**src/rtl/btn_event_decoder.sv**
```systemverilog
// btn_event_decoder: classifies presses of one debounced button into
// short, long and (optionally) auto-repeat events on the 1 kHz tick clock.
//
// Optional feature macro: BTN_AUTO_REPEAT_EN enables auto-repeat pulses
// while the button stays held. When it is undefined, o_repeat is constant 0.
//
// Ports:
//   CLK      in   1 kHz tick clock
//   rst_n    in   asynchronous active-low reset
//   en       in   clock enable; 0 freezes state, counters and o_held
//   i_btn    in   debounced button level, 1 = pressed
//   o_short  out  one-cycle pulse, released before the long threshold
//   o_long   out  one-cycle pulse, long threshold reached while pressed
//   o_repeat out  one-cycle auto-repeat pulse while held
//   o_held   out  level, 1 while in HELD
module btn_event_decoder #(
  parameter int unsigned LONG_MS   = 1000,
  parameter int unsigned REPEAT_MS = 200,
  parameter int unsigned CNT_W     = 16
) (
  input  logic CLK,
  input  logic rst_n,
  input  logic en,
  input  logic i_btn,
  output logic o_short,
  output logic o_long,
  output logic o_repeat,
  output logic o_held
);

  localparam int unsigned MAX_MS = (LONG_MS > REPEAT_MS) ? LONG_MS : REPEAT_MS;
  localparam bit          CFG_OK = (LONG_MS >= 2) && (LONG_MS <= 65535) &&
                                   (REPEAT_MS >= 1) && (REPEAT_MS <= 65535) &&
                                   ((64'(1) << CNT_W) > 64'(MAX_MS));

  // Elaboration-time guard on the parameter ranges.
  if (!CFG_OK) begin : g_bad_cfg
    $error("btn_event_decoder: illegal LONG_MS/REPEAT_MS/CNT_W combination");
  end

  typedef enum logic [1:0] {
    ST_IDLE    = 2'd0,
    ST_PRESSED = 2'd1,
    ST_HELD    = 2'd2
  } state_e;

  state_e             state_q, state_d;
  logic [CNT_W-1:0]   cnt_q, cnt_d;
  logic               short_q, short_d;
  logic               long_q, long_d;
  logic               held_q, held_d;
`ifdef BTN_AUTO_REPEAT_EN
  logic [CNT_W-1:0]   rpt_q, rpt_d;
  logic               repeat_q, repeat_d;
`endif

  // State, counter and output registers.
  always_ff @(posedge CLK or negedge rst_n) begin
    if (!rst_n) begin
      state_q  <= ST_IDLE;
      cnt_q    <= '0;
      short_q  <= 1'b0;
      long_q   <= 1'b0;
      held_q   <= 1'b0;
`ifdef BTN_AUTO_REPEAT_EN
      rpt_q    <= '0;
      repeat_q <= 1'b0;
`endif
    end else begin
      state_q  <= state_d;
      cnt_q    <= cnt_d;
      short_q  <= short_d;
      long_q   <= long_d;
      held_q   <= held_d;
`ifdef BTN_AUTO_REPEAT_EN
      rpt_q    <= rpt_d;
      repeat_q <= repeat_d;
`endif
    end
  end

  // Next-state and output logic; pulses default low, everything else holds.
  always_comb begin
    state_d  = state_q;
    cnt_d    = cnt_q;
    short_d  = 1'b0;
    long_d   = 1'b0;
    held_d   = held_q;
`ifdef BTN_AUTO_REPEAT_EN
    rpt_d    = rpt_q;
    repeat_d = 1'b0;
`endif
    if (en) begin
      case (state_q)
        ST_IDLE: begin
          if (i_btn) begin
            state_d = ST_PRESSED;
            cnt_d   = '0;
          end
        end
        ST_PRESSED: begin
          // Release wins over the long threshold on the same edge.
          if (!i_btn) begin
            state_d = ST_IDLE;
            short_d = 1'b1;
          end else if (cnt_q == CNT_W'(LONG_MS - 1)) begin
            state_d = ST_HELD;
            long_d  = 1'b1;
            held_d  = 1'b1;
`ifdef BTN_AUTO_REPEAT_EN
            rpt_d   = '0;
`endif
          end else begin
            cnt_d = cnt_q + CNT_W'(1);
          end
        end
        ST_HELD: begin
          if (!i_btn) begin
            state_d = ST_IDLE;
            held_d  = 1'b0;
          end else begin
`ifdef BTN_AUTO_REPEAT_EN
            if (rpt_q == CNT_W'(REPEAT_MS - 1)) begin
              repeat_d = 1'b1;
              rpt_d    = '0;
            end else begin
              rpt_d = rpt_q + CNT_W'(1);
            end
`endif
          end
        end
        default: begin
          state_d = ST_IDLE;
          cnt_d   = '0;
          held_d  = 1'b0;
`ifdef BTN_AUTO_REPEAT_EN
          rpt_d   = '0;
`endif
        end
      endcase
    end
  end

  assign o_short = short_q;
  assign o_long  = long_q;
  assign o_held  = held_q;
`ifdef BTN_AUTO_REPEAT_EN
  assign o_repeat = repeat_q;
`else
  assign o_repeat = 1'b0;
`endif

endmodule

```
**config.mk**
```make
export PLATFORM = ihp-sg13g2
export DESIGN_NAME = btn_event_decoder
export DESIGN_NICKNAME = d
export VERILOG_FILES = /design/src/rtl/btn_event_decoder.sv
export SDC_FILE = /design/constraint.sdc
export NUM_CORES = 1
export LEC_CHECK = 0
export BUFFER_PORTS_ARGS = -buffer_cell sg13g2_buf_2
export CAP_MARGIN = 5
export CORE_ASPECT_RATIO = 0.8
export CORE_UTILIZATION = 30
export CTS_CLUSTER_DIAMETER = 80
export DETAILED_ROUTE_END_ITERATION = 8
export GPL_TIMING_DRIVEN = 0
export PLACE_DENSITY = 0.48
export RECOVER_POWER = 50
export REMOVE_ABC_BUFFERS = 1
export SETUP_SLACK_MARGIN = 0.4
export SLEW_MARGIN = 10
export SYNTH_ARGS = -nofsm -noshare
export SYNTH_HDL_FRONTEND = slang
export SYNTH_SLANG_ARGS = --single-unit
```
**constraint.sdc**
```tcl
create_clock -name CLK -period 1.86 [get_ports CLK]
set_clock_uncertainty 0.1 [all_clocks]
set_input_delay 0.279 -clock CLK [delete_from_list [all_inputs] [get_ports CLK]]
set_output_delay 0.279 -clock CLK [all_outputs]
set_load 0.01 [all_outputs]
```
==> flow_summary_export.csv, run 1 <==
group,metric,value,unit
global_route,grt_pass1_vias,1070,
critical_path,r2r_end,"cnt_q[9]$_DFFE_PN0P_",
sta,worstMarginPinSlew,0.256,ns
power,leakage,269,nW
finish,postLayoutCoreUtil,37.9,%
logic_synthesis,synth.most_common_cell,"dfrbpq_1",
worst_hold_path,hold_start,"i_btn",
die,die-width,129,µm
power,peakVddDrop,0.00281,V
critical_path,r2r_slack,0.43,ns
routing,drt-initial-drc-count,74,
critical_path,start_kind,"flip-flop",
clocking,clk_pin_slew,0.04,ns
logic_synthesis,syn_avg_cell_area,16.5,µm²
clocking,clk_latency,0.19,ns
logic_synthesis,muxShareOfSynthArea,1.71,%
clocking,cts_root_buf,"buf_4",
logic_synthesis,synth_comb_area_leader,"simple AND/OR/NAND/NOR gates",
sta,setup-violations-final,0,
finish,diodes,0,
global_route,grt_max_degree,9,
routing,via_per_inst,6.15,
sta,finalCritPeriodShare,76.7,%
die,dieArea,14200,µm²
sta,finalCriticalPeriod,1.43,ns
status,outcome,"completed",
logic_synthesis,synth_compound_gate_area_share,16.3,%
logic_synthesis,ys_seq_elements,21,
sta,rsz0062_at_grt,"yes",
sta,holdWs,0.199,ns
clocking,clk_path_buf_depth,2,
placed_design,numPortBuffers,6,
critical_path,crit_fanout,8,
critical_path,arrival,1.41,ns
die,taps,0,
global_route,track_usage,4.22,%
die,ios,8,
sta,hold_viol_final,0,
finish,num-fill-cells,445,
worst_hold_path,hold_class,"input port to flip-flop",
die,die_y,110,µm
logic_synthesis,synth_xor_xnor_area_share,0.683,%
finish,area_delta_synth_final,19.9,%
logic_synthesis,syn-cell-area,2120,µm²
routing,routedWlPerCell,23.1,µm
clocking,postCtsHoldBufs,0,
sta,setup_tns,0,ns
routing,drc,0,
placed_design,globalplace.congestion,0.449,
die,start_util,31.6,%
worst_hold_path,worst_hold_path.endpoint,"o_short$_DFF_PN0_",
finish,nets,177,
logic_synthesis,yosys.area.top_type,"dfrbpq_1",
logic_synthesis,synth_top_cell_area_share,48.4,%
logic_synthesis,syn_inst,129,
placed_design,postPlaceCellArea,2160,µm²
global_route,gr-total-overflow,0,
critical_path,ff2ff_path_depth,6,
logic_synthesis,synthTopCellsByArea,"dfrbpq_1, o21ai_1, a21o_1",
placed_design,place_hpwl,2650,µm
routing,vias,1070,
sta,relSlewSlack,89.8,%
sta,final_max_slew_viol_count,0,
power,power_density,377,nW/µm²
logic_synthesis,seq_area_frac_synth,48.4,%
logic_synthesis,synth_ff_type,"dfrbpq_1",
routing,first_pass_iters,4,
clocking,cts_tree,"done",
finish,fin_area,2550,µm²
critical_path,crit_type,"flip-flop to flip-flop",
clocking,cts_max_level,2,
critical_path,r2r-start,"cnt_q[10]$_DFFE_PN0P_",
flow_run,drv_cap,0,
logic_synthesis,yosys-top-cells-count,"dfrbpq_1, o21ai_1, nand2_1",
power,power,0.961,mW
logic_synthesis,synthDistinctLibCells,25,
routing,finalWirelength,4030,µm
global_route,antenna_found_initial,0,
critical_path,required,1.84,ns
critical_path,crit_path_start,"cnt_q[10]$_DFFE_PN0P_",
sta,fmax,701,MHz
clocking,cts_buffers,5,
global_route,grt_pass1_wl,6650,µm
logic_synthesis,yosysWarnings,1,
finish,drive_gt1_share,17.8,%
routing,antenna_left,0,
logic_synthesis,synth-simple-area-share,27.7,%
sta,drv_fanout,0,
die,coreArea,6720,µm²
worst_hold_path,holdPathStages,3,
clocking,cts_sinks,21,
die,num_rows,19,
critical_path,end_kind,"flip-flop",
-- kinds of logic (layout without fill, tap and decap cells) --
logic type             Yosys count  count (layout)
AO/OA/AOI/OAI                   34              34
other                            1               1
multiplexers                     2               2
XOR/XNOR                         1               1
flip-flops                      21              21
buffers and inverters            8              53
AND/OR/NAND/NOR                 62              62
-- through the flow --
| stage | setup WS [ns] | std cells |
|---|---|---|
| 2_1_floorplan | 0.398 | 124 |
| 3_3_place_gp | -0.0146 | 130 |
| 3_5_place_dp | 0.0774 | 139 |
| 4_1_cts | 0.407 | 158 |
| 5_1_grt | 0.375 | 174 |
| 6_report | 0.434 | 174 |
-- state kept, by name, summed over array words and instances, names as in the netlist --
register,count
o_long,1
cnt_q,16
o_short,1
state_q,2
o_held,1
-- report_power, final --
| part | switching (mW) | internal (mW) | total, mW |
|---|---|---|---|
| Clock | 0.110 | 0.104 | 0.214 |
| Sequential | 0.0142 | 0.640 | 0.655 |
| Combinational | 0.0511 | 0.0410 | 0.0920 |
-- worst max-delay path, stage by stage, from the launching register on --
cell      delay [ns]
dfrbpq_2        0.22
or4_1           0.24
or4_1           0.26
a22oi_1         0.15
buf_4           0.16
a21o_1          0.08
a21o_1          0.10
-- what timing repair did --
| action | 4_1_cts | 5_1_grt |
|---|---|---|
| setup buffers | 11 | 16 |
| resized for setup | 10 | 16 |
| setup endpoints to repair | 16 | 14 |
| pin swaps | 5 | 6 |
-- cell type report --
class	count	area, µm²	area share [%]
clock inverter	3	16.3	0.641
tie	1	7.26	0.285
multi-input combinational	99	1020	40.2
sequential	21	1050	41.0
inverter	3	16.3	0.641
timing repair buffer	42	367	14.4
clock buffer	5	72.6	2.85
-- placed cells by master, fill, tap and decap left out, drive strengths merged --
master  Yosys  routed
nand3b      1       1
buf         5      47
inv         3       6
a21oi       5       5
and3        3       3
nand4       6       6
nor3        7       7
nand2      16      16
nor2b       2       2
nand3       9       9
or4         3       3
xor2        1       1
a22oi       1       1
or3         2       2
nor2        6       6
tielo       1       1
dfrbpq     21      21
mux2        2       2
nor4        3       3
a21o       10      10
o21ai      18      18
nand2b      4       4
-- per-layer routing --
layer / part of all wire (%) / wire length (µm) / global-route usage (%)
Metal2: 55 / 2200 / 9.94
Metal3: 44 / 1780 / 7.21
Metal4: 1.2 / 48 / 0
Metal5: 0 / 0 / 0
-- how the worst max path moves through the flow --
stage,endpoint,slack (ns),cells after the start
after global placement,cnt_q[9]$_DFFE_PN0P_,-0.01,5
after CTS,cnt_q[9]$_DFFE_PN0P_,0.41,6
final,cnt_q[9]$_DFFE_PN0P_,0.43,6
after global routing,cnt_q[9]$_DFFE_PN0P_,0.38,7
after detailed placement,cnt_q[9]$_DFFE_PN0P_,0.08,7
after floorplan,cnt_q[9]$_DFFE_PN0P_,0.40,5
(Power assumes the default switching activity.)
==> run 2: changes to the inputs <==
ABC_AREA = 1   (was not set)
PLACE_DENSITY = 0.5   (was 0.48)
clock period = 1.3 ns   (was 1.86 ns; I/O delays follow)
==> flow_summary_export.csv, run 2 <==
group,metric,value,unit
status,outcome,"complete, but fails checks",
status,violations,"setup timing",
finish,area_delta_synth_final,48.3,%
critical_path,crit_top_cell,"buf_1",
routing,routedWlPerCell,19.8,µm
sta,final_max_slew_viol_count,0,
clocking,cts_max_level,2,
finish,multi_input_area,884,µm²
global_route,gr-total-overflow,0,
critical_path,slowest_stage,"dfrbpq_2",
critical_path,crit_type,"flip-flop to flip-flop",
critical_path,r2r-start,"cnt_q[0]$_DFFE_PN0P_",
worst_hold_path,holdPathStages,2,
global_route,grt_max_degree,9,
routing,drt-initial-drc-count,71,
clocking,cts_sinks,21,
sta,rsz0062_at_grt,"yes",
placed_design,place_hpwl,2390,µm
die,taps,0,
global_route,antenna_found_initial,0,
routing,vias,1190,
sta,setup-violations-final,18,
power,peakVddDrop,0.00540,V
logic_synthesis,muxShareOfSynthArea,0,%
critical_path,arrival,1.45,ns
finish,nets,227,
die,num_rows,18,
finish,final_common_cell,"buf_1",
critical_path,start_kind,"flip-flop",
placed_design,postPlaceCellArea,2080,µm²
logic_synthesis,syn-cell-area,2000,µm²
logic_synthesis,synthTopCellsByArea,"dfrbpq_1, nand2_1, nand3_1",
logic_synthesis,yosys-top-cells-count,"inv_1, nand2_1, dfrbpq_1",
finish,fin_area,2960,µm²
logic_synthesis,synth-simple-area-share,30.9,%
finish,diodes,0,
die,die-width,126,µm
routing,first_pass_iters,4,
finish,num-fill-cells,388,
logic_synthesis,synth.most_common_cell,"inv_1",
die,die_y,108,µm
logic_synthesis,yosysWarnings,1,
power,power_density,477,nW/µm²
logic_synthesis,synth_compound_gate_area_share,8.62,%
routing,maxUsedRoutingLayer,"Metal4",
clocking,postCtsHoldBufs,0,
logic_synthesis,synth_xor_xnor_area_share,0,%
finish,postLayoutCoreUtil,48.0,%
sta,finalCriticalPeriod,1.48,ns
finish,reg_top3,"cnt_q: 16 flops, state_q: 2 flops",
routing,wl_metal3,1770,µm
critical_path,crit_fanout,3,
sta,worstMarginPinSlew,0.244,ns
logic_synthesis,seq_area_frac_synth,51.5,%
routing,via_per_inst,5.31,
sta,fin_ws,-0.184,ns
clocking,clk_latency,0.19,ns
sta,finalCritPeriodShare,114,%
global_route,grt_pass1_wl,7110,µm
logic_synthesis,syn_avg_cell_area,13.8,µm²
routing,antenna_left,0,
finish,regMostFlops,"cnt_q",
logic_synthesis,syn_inst,145,
finish,seqCellArea,1040,µm²
clocking,cts_root_buf,"buf_4",
critical_path,end_kind,"flip-flop",
critical_path,r2r_slack,-0.18,ns
critical_path,critPathMaxStageDelay,0.21,ns
critical_path,required,1.26,ns
placed_design,place_ws,-0.373,ns
critical_path,r2r_end,"cnt_q[5]$_DFFE_PN0P_",
placed_design,numPortBuffers,6,
clocking,clk_pin_slew,0.05,ns
routing,finalWirelength,4420,µm
logic_synthesis,synth_ff_type,"dfrbpq_1",
finish,drive_gt1_share,29.5,%
clocking,cts_buffers,5,
logic_synthesis,synth_top_cell_area_share,51.5,%
logic_synthesis,synthDistinctLibCells,17,
logic_synthesis,synth_comb_area_leader,"simple AND/OR/NAND/NOR gates",
finish,final_cell_mix,"buf_1, inv_1, nand3_1, o21ai_1, nand2_1",
critical_path,ff2ff_path_depth,15,
finish,largest_reg_flops,16,
sta,relSlewSlack,90.3,%
placed_design,globalplace.congestion,0.444,
worst_hold_path,worst_hold_path.endpoint,"o_short$_DFF_PN0_",
worst_hold_path,hold_class,"input port to flip-flop",
sta,fmax,674,MHz
die,ios,8,
logic_synthesis,ys_seq_elements,21,
clocking,cts_tree,"done",
power,leakage,216,nW
routing,drc,0,
sta,drv_fanout,0,
worst_hold_path,hold_start,"i_btn",
routing,metal2_length,2460,µm
die,coreArea,6170,µm²
logic_synthesis,yosys.area.top_type,"dfrbpq_1",
routing,wl_metal4,195,µm
flow_run,drv_cap,0,
power,power,1.41,mW
die,dieArea,13600,µm²
sta,hold_viol_final,0,
global_route,track_usage,4.70,%
clocking,clk_path_buf_depth,2,
die,start_util,32.4,%
global_route,grt_pass1_vias,1176,
critical_path,crit_chain,"nand2_2 -> nor3_2 -> buf_1 -> buf_1 -> buf_1 -> buf_1 -> buf_1 -> buf_1 -> buf_2 -> buf_8 -> buf_8 -> nand2_2 -> nand2_2 -> nand3_1 -> o21ai_1",
==> run 2: through the flow <==
| stage | instances | setup TNS [ns] | hold slack (ns) |
|---|---|---|---|
| floorplan | 142 | -0.0863 | 0.151 |
| global placement | 148 | -5.49 | 0.181 |
| detailed placement | 154 | -3.24 | 0.192 |
| CTS | 209 | -0.0473 | 0.0247 |
| global route | 224 | -3.73 | 0.0210 |
| finish | 224 | -1.98 | 0.0315 |
==> run 2: cell families after synthesis <==
| group | count (synthesis) |
|---|---|
| AOI/OAI and AO/OA | 19 |
| and+or+nand+nor | 73 |
| other | 1 |
| DFF | 21 |
| buffers and inverters | 31 |
==> run 2: worst max path at each step <==
stage                                       from                    end  cells past startpoint
after floorplan             cnt_q[8]$_DFFE_PN0P_   cnt_q[1]$_DFFE_PN0P_                      9
after global placement    state_q[0]$_DFFE_PN0P_  cnt_q[14]$_DFFE_PN0P_                     10
after detailed placement    cnt_q[8]$_DFFE_PN0P_   cnt_q[1]$_DFFE_PN0P_                     11
after CTS                   cnt_q[0]$_DFFE_PN0P_  cnt_q[15]$_DFFE_PN0P_                      9
after global routing        cnt_q[1]$_DFFE_PN0P_   cnt_q[5]$_DFFE_PN0P_                     15
final                       cnt_q[0]$_DFFE_PN0P_   cnt_q[5]$_DFFE_PN0P_                     15
==> run 2: final cells by class <==
cell class                 instances  area share [%]
sequential                        21            35.2
inverter                          28            6.00
multi-input combinational         92            29.8
tie                                1           0.245
clock buffer                       5            2.45
clock inverter                     3           0.551
timing repair buffer              74            25.8
==> run 2: critical path: cells and delay by family, from the launching register on <==
family	cells	cell delay, ns
AOI/OAI and AO/OA	1	0.06
buffers and inverters	9	0.64
DFF	1	0.21
and+or+nand+nor	5	0.33
==> run 2: power breakdown <==
group | switching, mW | total [mW] | internal, mW
registers | 0.0232 | 0.961 | 0.938
clock network | 0.155 | 0.304 | 0.149
logic | 0.0782 | 0.149 | 0.0712
total | 0.257 | 1.41 | 1.16
==> run 2: timing repair <==
| action | in CTS | in global routing |
|---|---|---|
| cloned | 0 | 0 |
| resized for setup | 50 | 21 |
| setup buffers | 47 | 15 |
| setup endpoints to repair | 20 | 20 |
| pin swaps | 17 | 16 |
| hold endpoints to repair | 0 | 0 |
==> run 2: metal layers <==
metal,GRT usage (%),vias to the layer above
Metal1,-,631
Metal2,12.1,516
Metal3,7.11,43
Metal4,0.135,0
Metal5,0,-
==> run 3: changes to the inputs <==
CELL_PAD_IN_SITES_DETAIL_PLACEMENT = 1   (was not set)
CELL_PAD_IN_SITES_GLOBAL_PLACEMENT = 1   (was not set)
PLACE_DENSITY = 0.6   (was 0.5)
==> flow_summary_export.csv, run 3 (synthesized netlist as in run 2, its figures left out) <==
group,metric,value,unit
clocking,cts_root_buf,"buf_4",
finish,regMostFlops,"cnt_q",
critical_path,crit_type,"flip-flop to flip-flop",
critical_path,start_kind,"flip-flop",
routing,finalWirelength,4730,µm
critical_path,end_kind,"flip-flop",
finish,fin_area,2760,µm²
routing,antenna_left,0,
clocking,clk_path_buf_depth,2,
sta,finalCritPeriodShare,111,%
global_route,antenna_found_initial,0,
routing,via_per_inst,5.42,
placed_design,postPlaceCellArea,2080,µm²
placed_design,numPortBuffers,6,
power,leakage,209,nW
finish,reg_top3,"cnt_q: 16 flops, state_q: 2 flops",
global_route,track_usage,4.71,%
clocking,clk_pin_slew,0.05,ns
clocking,cts_tree,"done",
sta,relSlewSlack,90.1,%
routing,vias,1095,
clocking,cts_sinks,21,
global_route,grt_pass1_vias,1172,
sta,fmax,695,MHz
finish,final_common_cell,"buf_1",
finish,postLayoutCoreUtil,44.7,%
sta,hold_viol_final,0,
power,peakVddDrop,0.00314,V
placed_design,globalplace.congestion,0.452,
routing,drt-initial-drc-count,91,
die,ios,8,
finish,nets,205,
worst_hold_path,holdPathStages,2,
placed_design,place_hpwl,2750,µm
placed_design,place_inst,154,
die,die_y,108,µm
die,start_util,32.4,%
finish,drive_gt1_share,34.7,%
sta,rsz0062_at_grt,"yes",
sta,holdWs,0.0298,ns
critical_path,ff2ff_path_depth,14,
sta,final_max_slew_viol_count,0,
finish,diodes,0,
die,num_rows,18,
finish,instances_no_fill,202,
routing,routedWlPerCell,23.4,µm
clocking,postCtsHoldBufs,0,
clocking,cts_buffers,5,
clocking,cts_max_level,2,
finish,area_delta_synth_final,37.9,%
flow_run,drv_cap,0,
routing,metal2_length,2730,µm
routing,wl_metal4,128,µm
critical_path,crit_fanout,2,
die,taps,0,
finish,largest_reg_flops,16,
sta,drv_fanout,0,
sta,worstMarginPinSlew,0.248,ns
sta,finalCriticalPeriod,1.44,ns
finish,final_cell_mix,"buf_1, inv_1, nand3_1, o21ai_1, nand2_1",
global_route,grt_max_degree,9,
finish,num-fill-cells,448,
routing,drc,0,
die,dieArea,13600,µm²
routing,wl_metal3,1870,µm
status,outcome,"complete, but fails checks",
clocking,clk_latency,0.20,ns
sta,fin_ws,-0.139,ns
worst_hold_path,hold_class,"input port to flip-flop",
sta,setup-violations-final,11,
global_route,gr-total-overflow,0,
routing,first_pass_iters,4,
critical_path,arrival,1.42,ns
power,power,1.40,mW
global_route,grt_pass1_wl,7120,µm
die,coreArea,6170,µm²
critical_path,required,1.28,ns
status,violations,"setup timing",
power,power_density,508,nW/µm²
die,die-width,126,µm
[run 3: changes by cell type in the layout (fill, tap and decap cells not counted), moves of 2 or more]
cell	change
buf_1	-24
buf_2	+4
inv_1	-2
inv_4	+3
[run 3: per-stage QoR]
step                TNS [ns]  setup slack [ns]
floorplan            -0.0863           -0.0397
global placement       -5.70            -0.447
detailed placement     -3.25            -0.377
CTS                   -0.120           -0.0703
global route           -2.27            -0.249
finish                -0.626            -0.139
[run 3: final cells by class]
type | count | area [µm²] | area share, %
tie cells | 1 | 7.26 | 0.263
flip-flops and latches | 21 | 1050 | 37.9
clock inverters | 3 | 16.3 | 0.592
repair buffers | 52 | 557 | 20.2
multi-input cells | 92 | 878 | 31.8
clock buffers | 5 | 72.6 | 2.63
inverters | 28 | 181 | 6.58
[run 3: routing by layer]
layer | up-vias | track usage [%] | part of all wire, %
Metal1 | 587 | - | -
Metal3 | 16 | 7.19 | 40
Metal5 | - | 0 | 0
Metal2 | 492 | 12.1 | 58
Metal4 | 0 | 0.101 | 2.7
[run 3: what timing repair did]
| item | CTS | global route |
|---|---|---|
| setup buffers | 28 | 12 |
| resized for setup | 28 | 43 |
| cloned | 0 | 0 |
| endpoints found under the setup margin | 20 | 21 |
| pin swaps | 9 | 21 |
[run 3: final timing paths]
check / startpoint / slack [ns] / endpoint
max: cnt_q[0]$_DFFE_PN0P_ / -0.14 / cnt_q[4]$_DFFE_PN0P_
min: i_btn / 0.03 / o_short$_DFF_PN0_
max reg2reg: cnt_q[0]$_DFFE_PN0P_ / -0.14 / cnt_q[4]$_DFFE_PN0P_
min reg2reg: o_held$_DFFE_PN0P_ / 0.20 / o_held$_DFFE_PN0P_
max in group asynchronous: rst_n / 0.49 / cnt_q[15]$_DFFE_PN0P_
min in group asynchronous: rst_n / 0.29 / cnt_q[2]$_DFFE_PN0P_
[run 3: worst max-delay path, stage by stage, from the launching register on]
cell      delay (ns)
dfrbpq_2        0.19
nand2_2         0.06
nor3_2          0.13
buf_1           0.11
buf_2           0.08
buf_2           0.07
buf_2           0.07
buf_1           0.07
buf_1           0.06
buf_2           0.08
buf_8           0.07
nand2_2         0.06
buf_1           0.09
nand3_1         0.05
o21ai_1         0.05
[run 3: where the power goes]
part / switching, mW / internal (mW) / total, mW
Clock: 0.161 / 0.149 / 0.310
Sequential: 0.0189 / 0.937 / 0.956
Combinational: 0.0768 / 0.0579 / 0.135
Total: 0.257 / 1.14 / 1.40
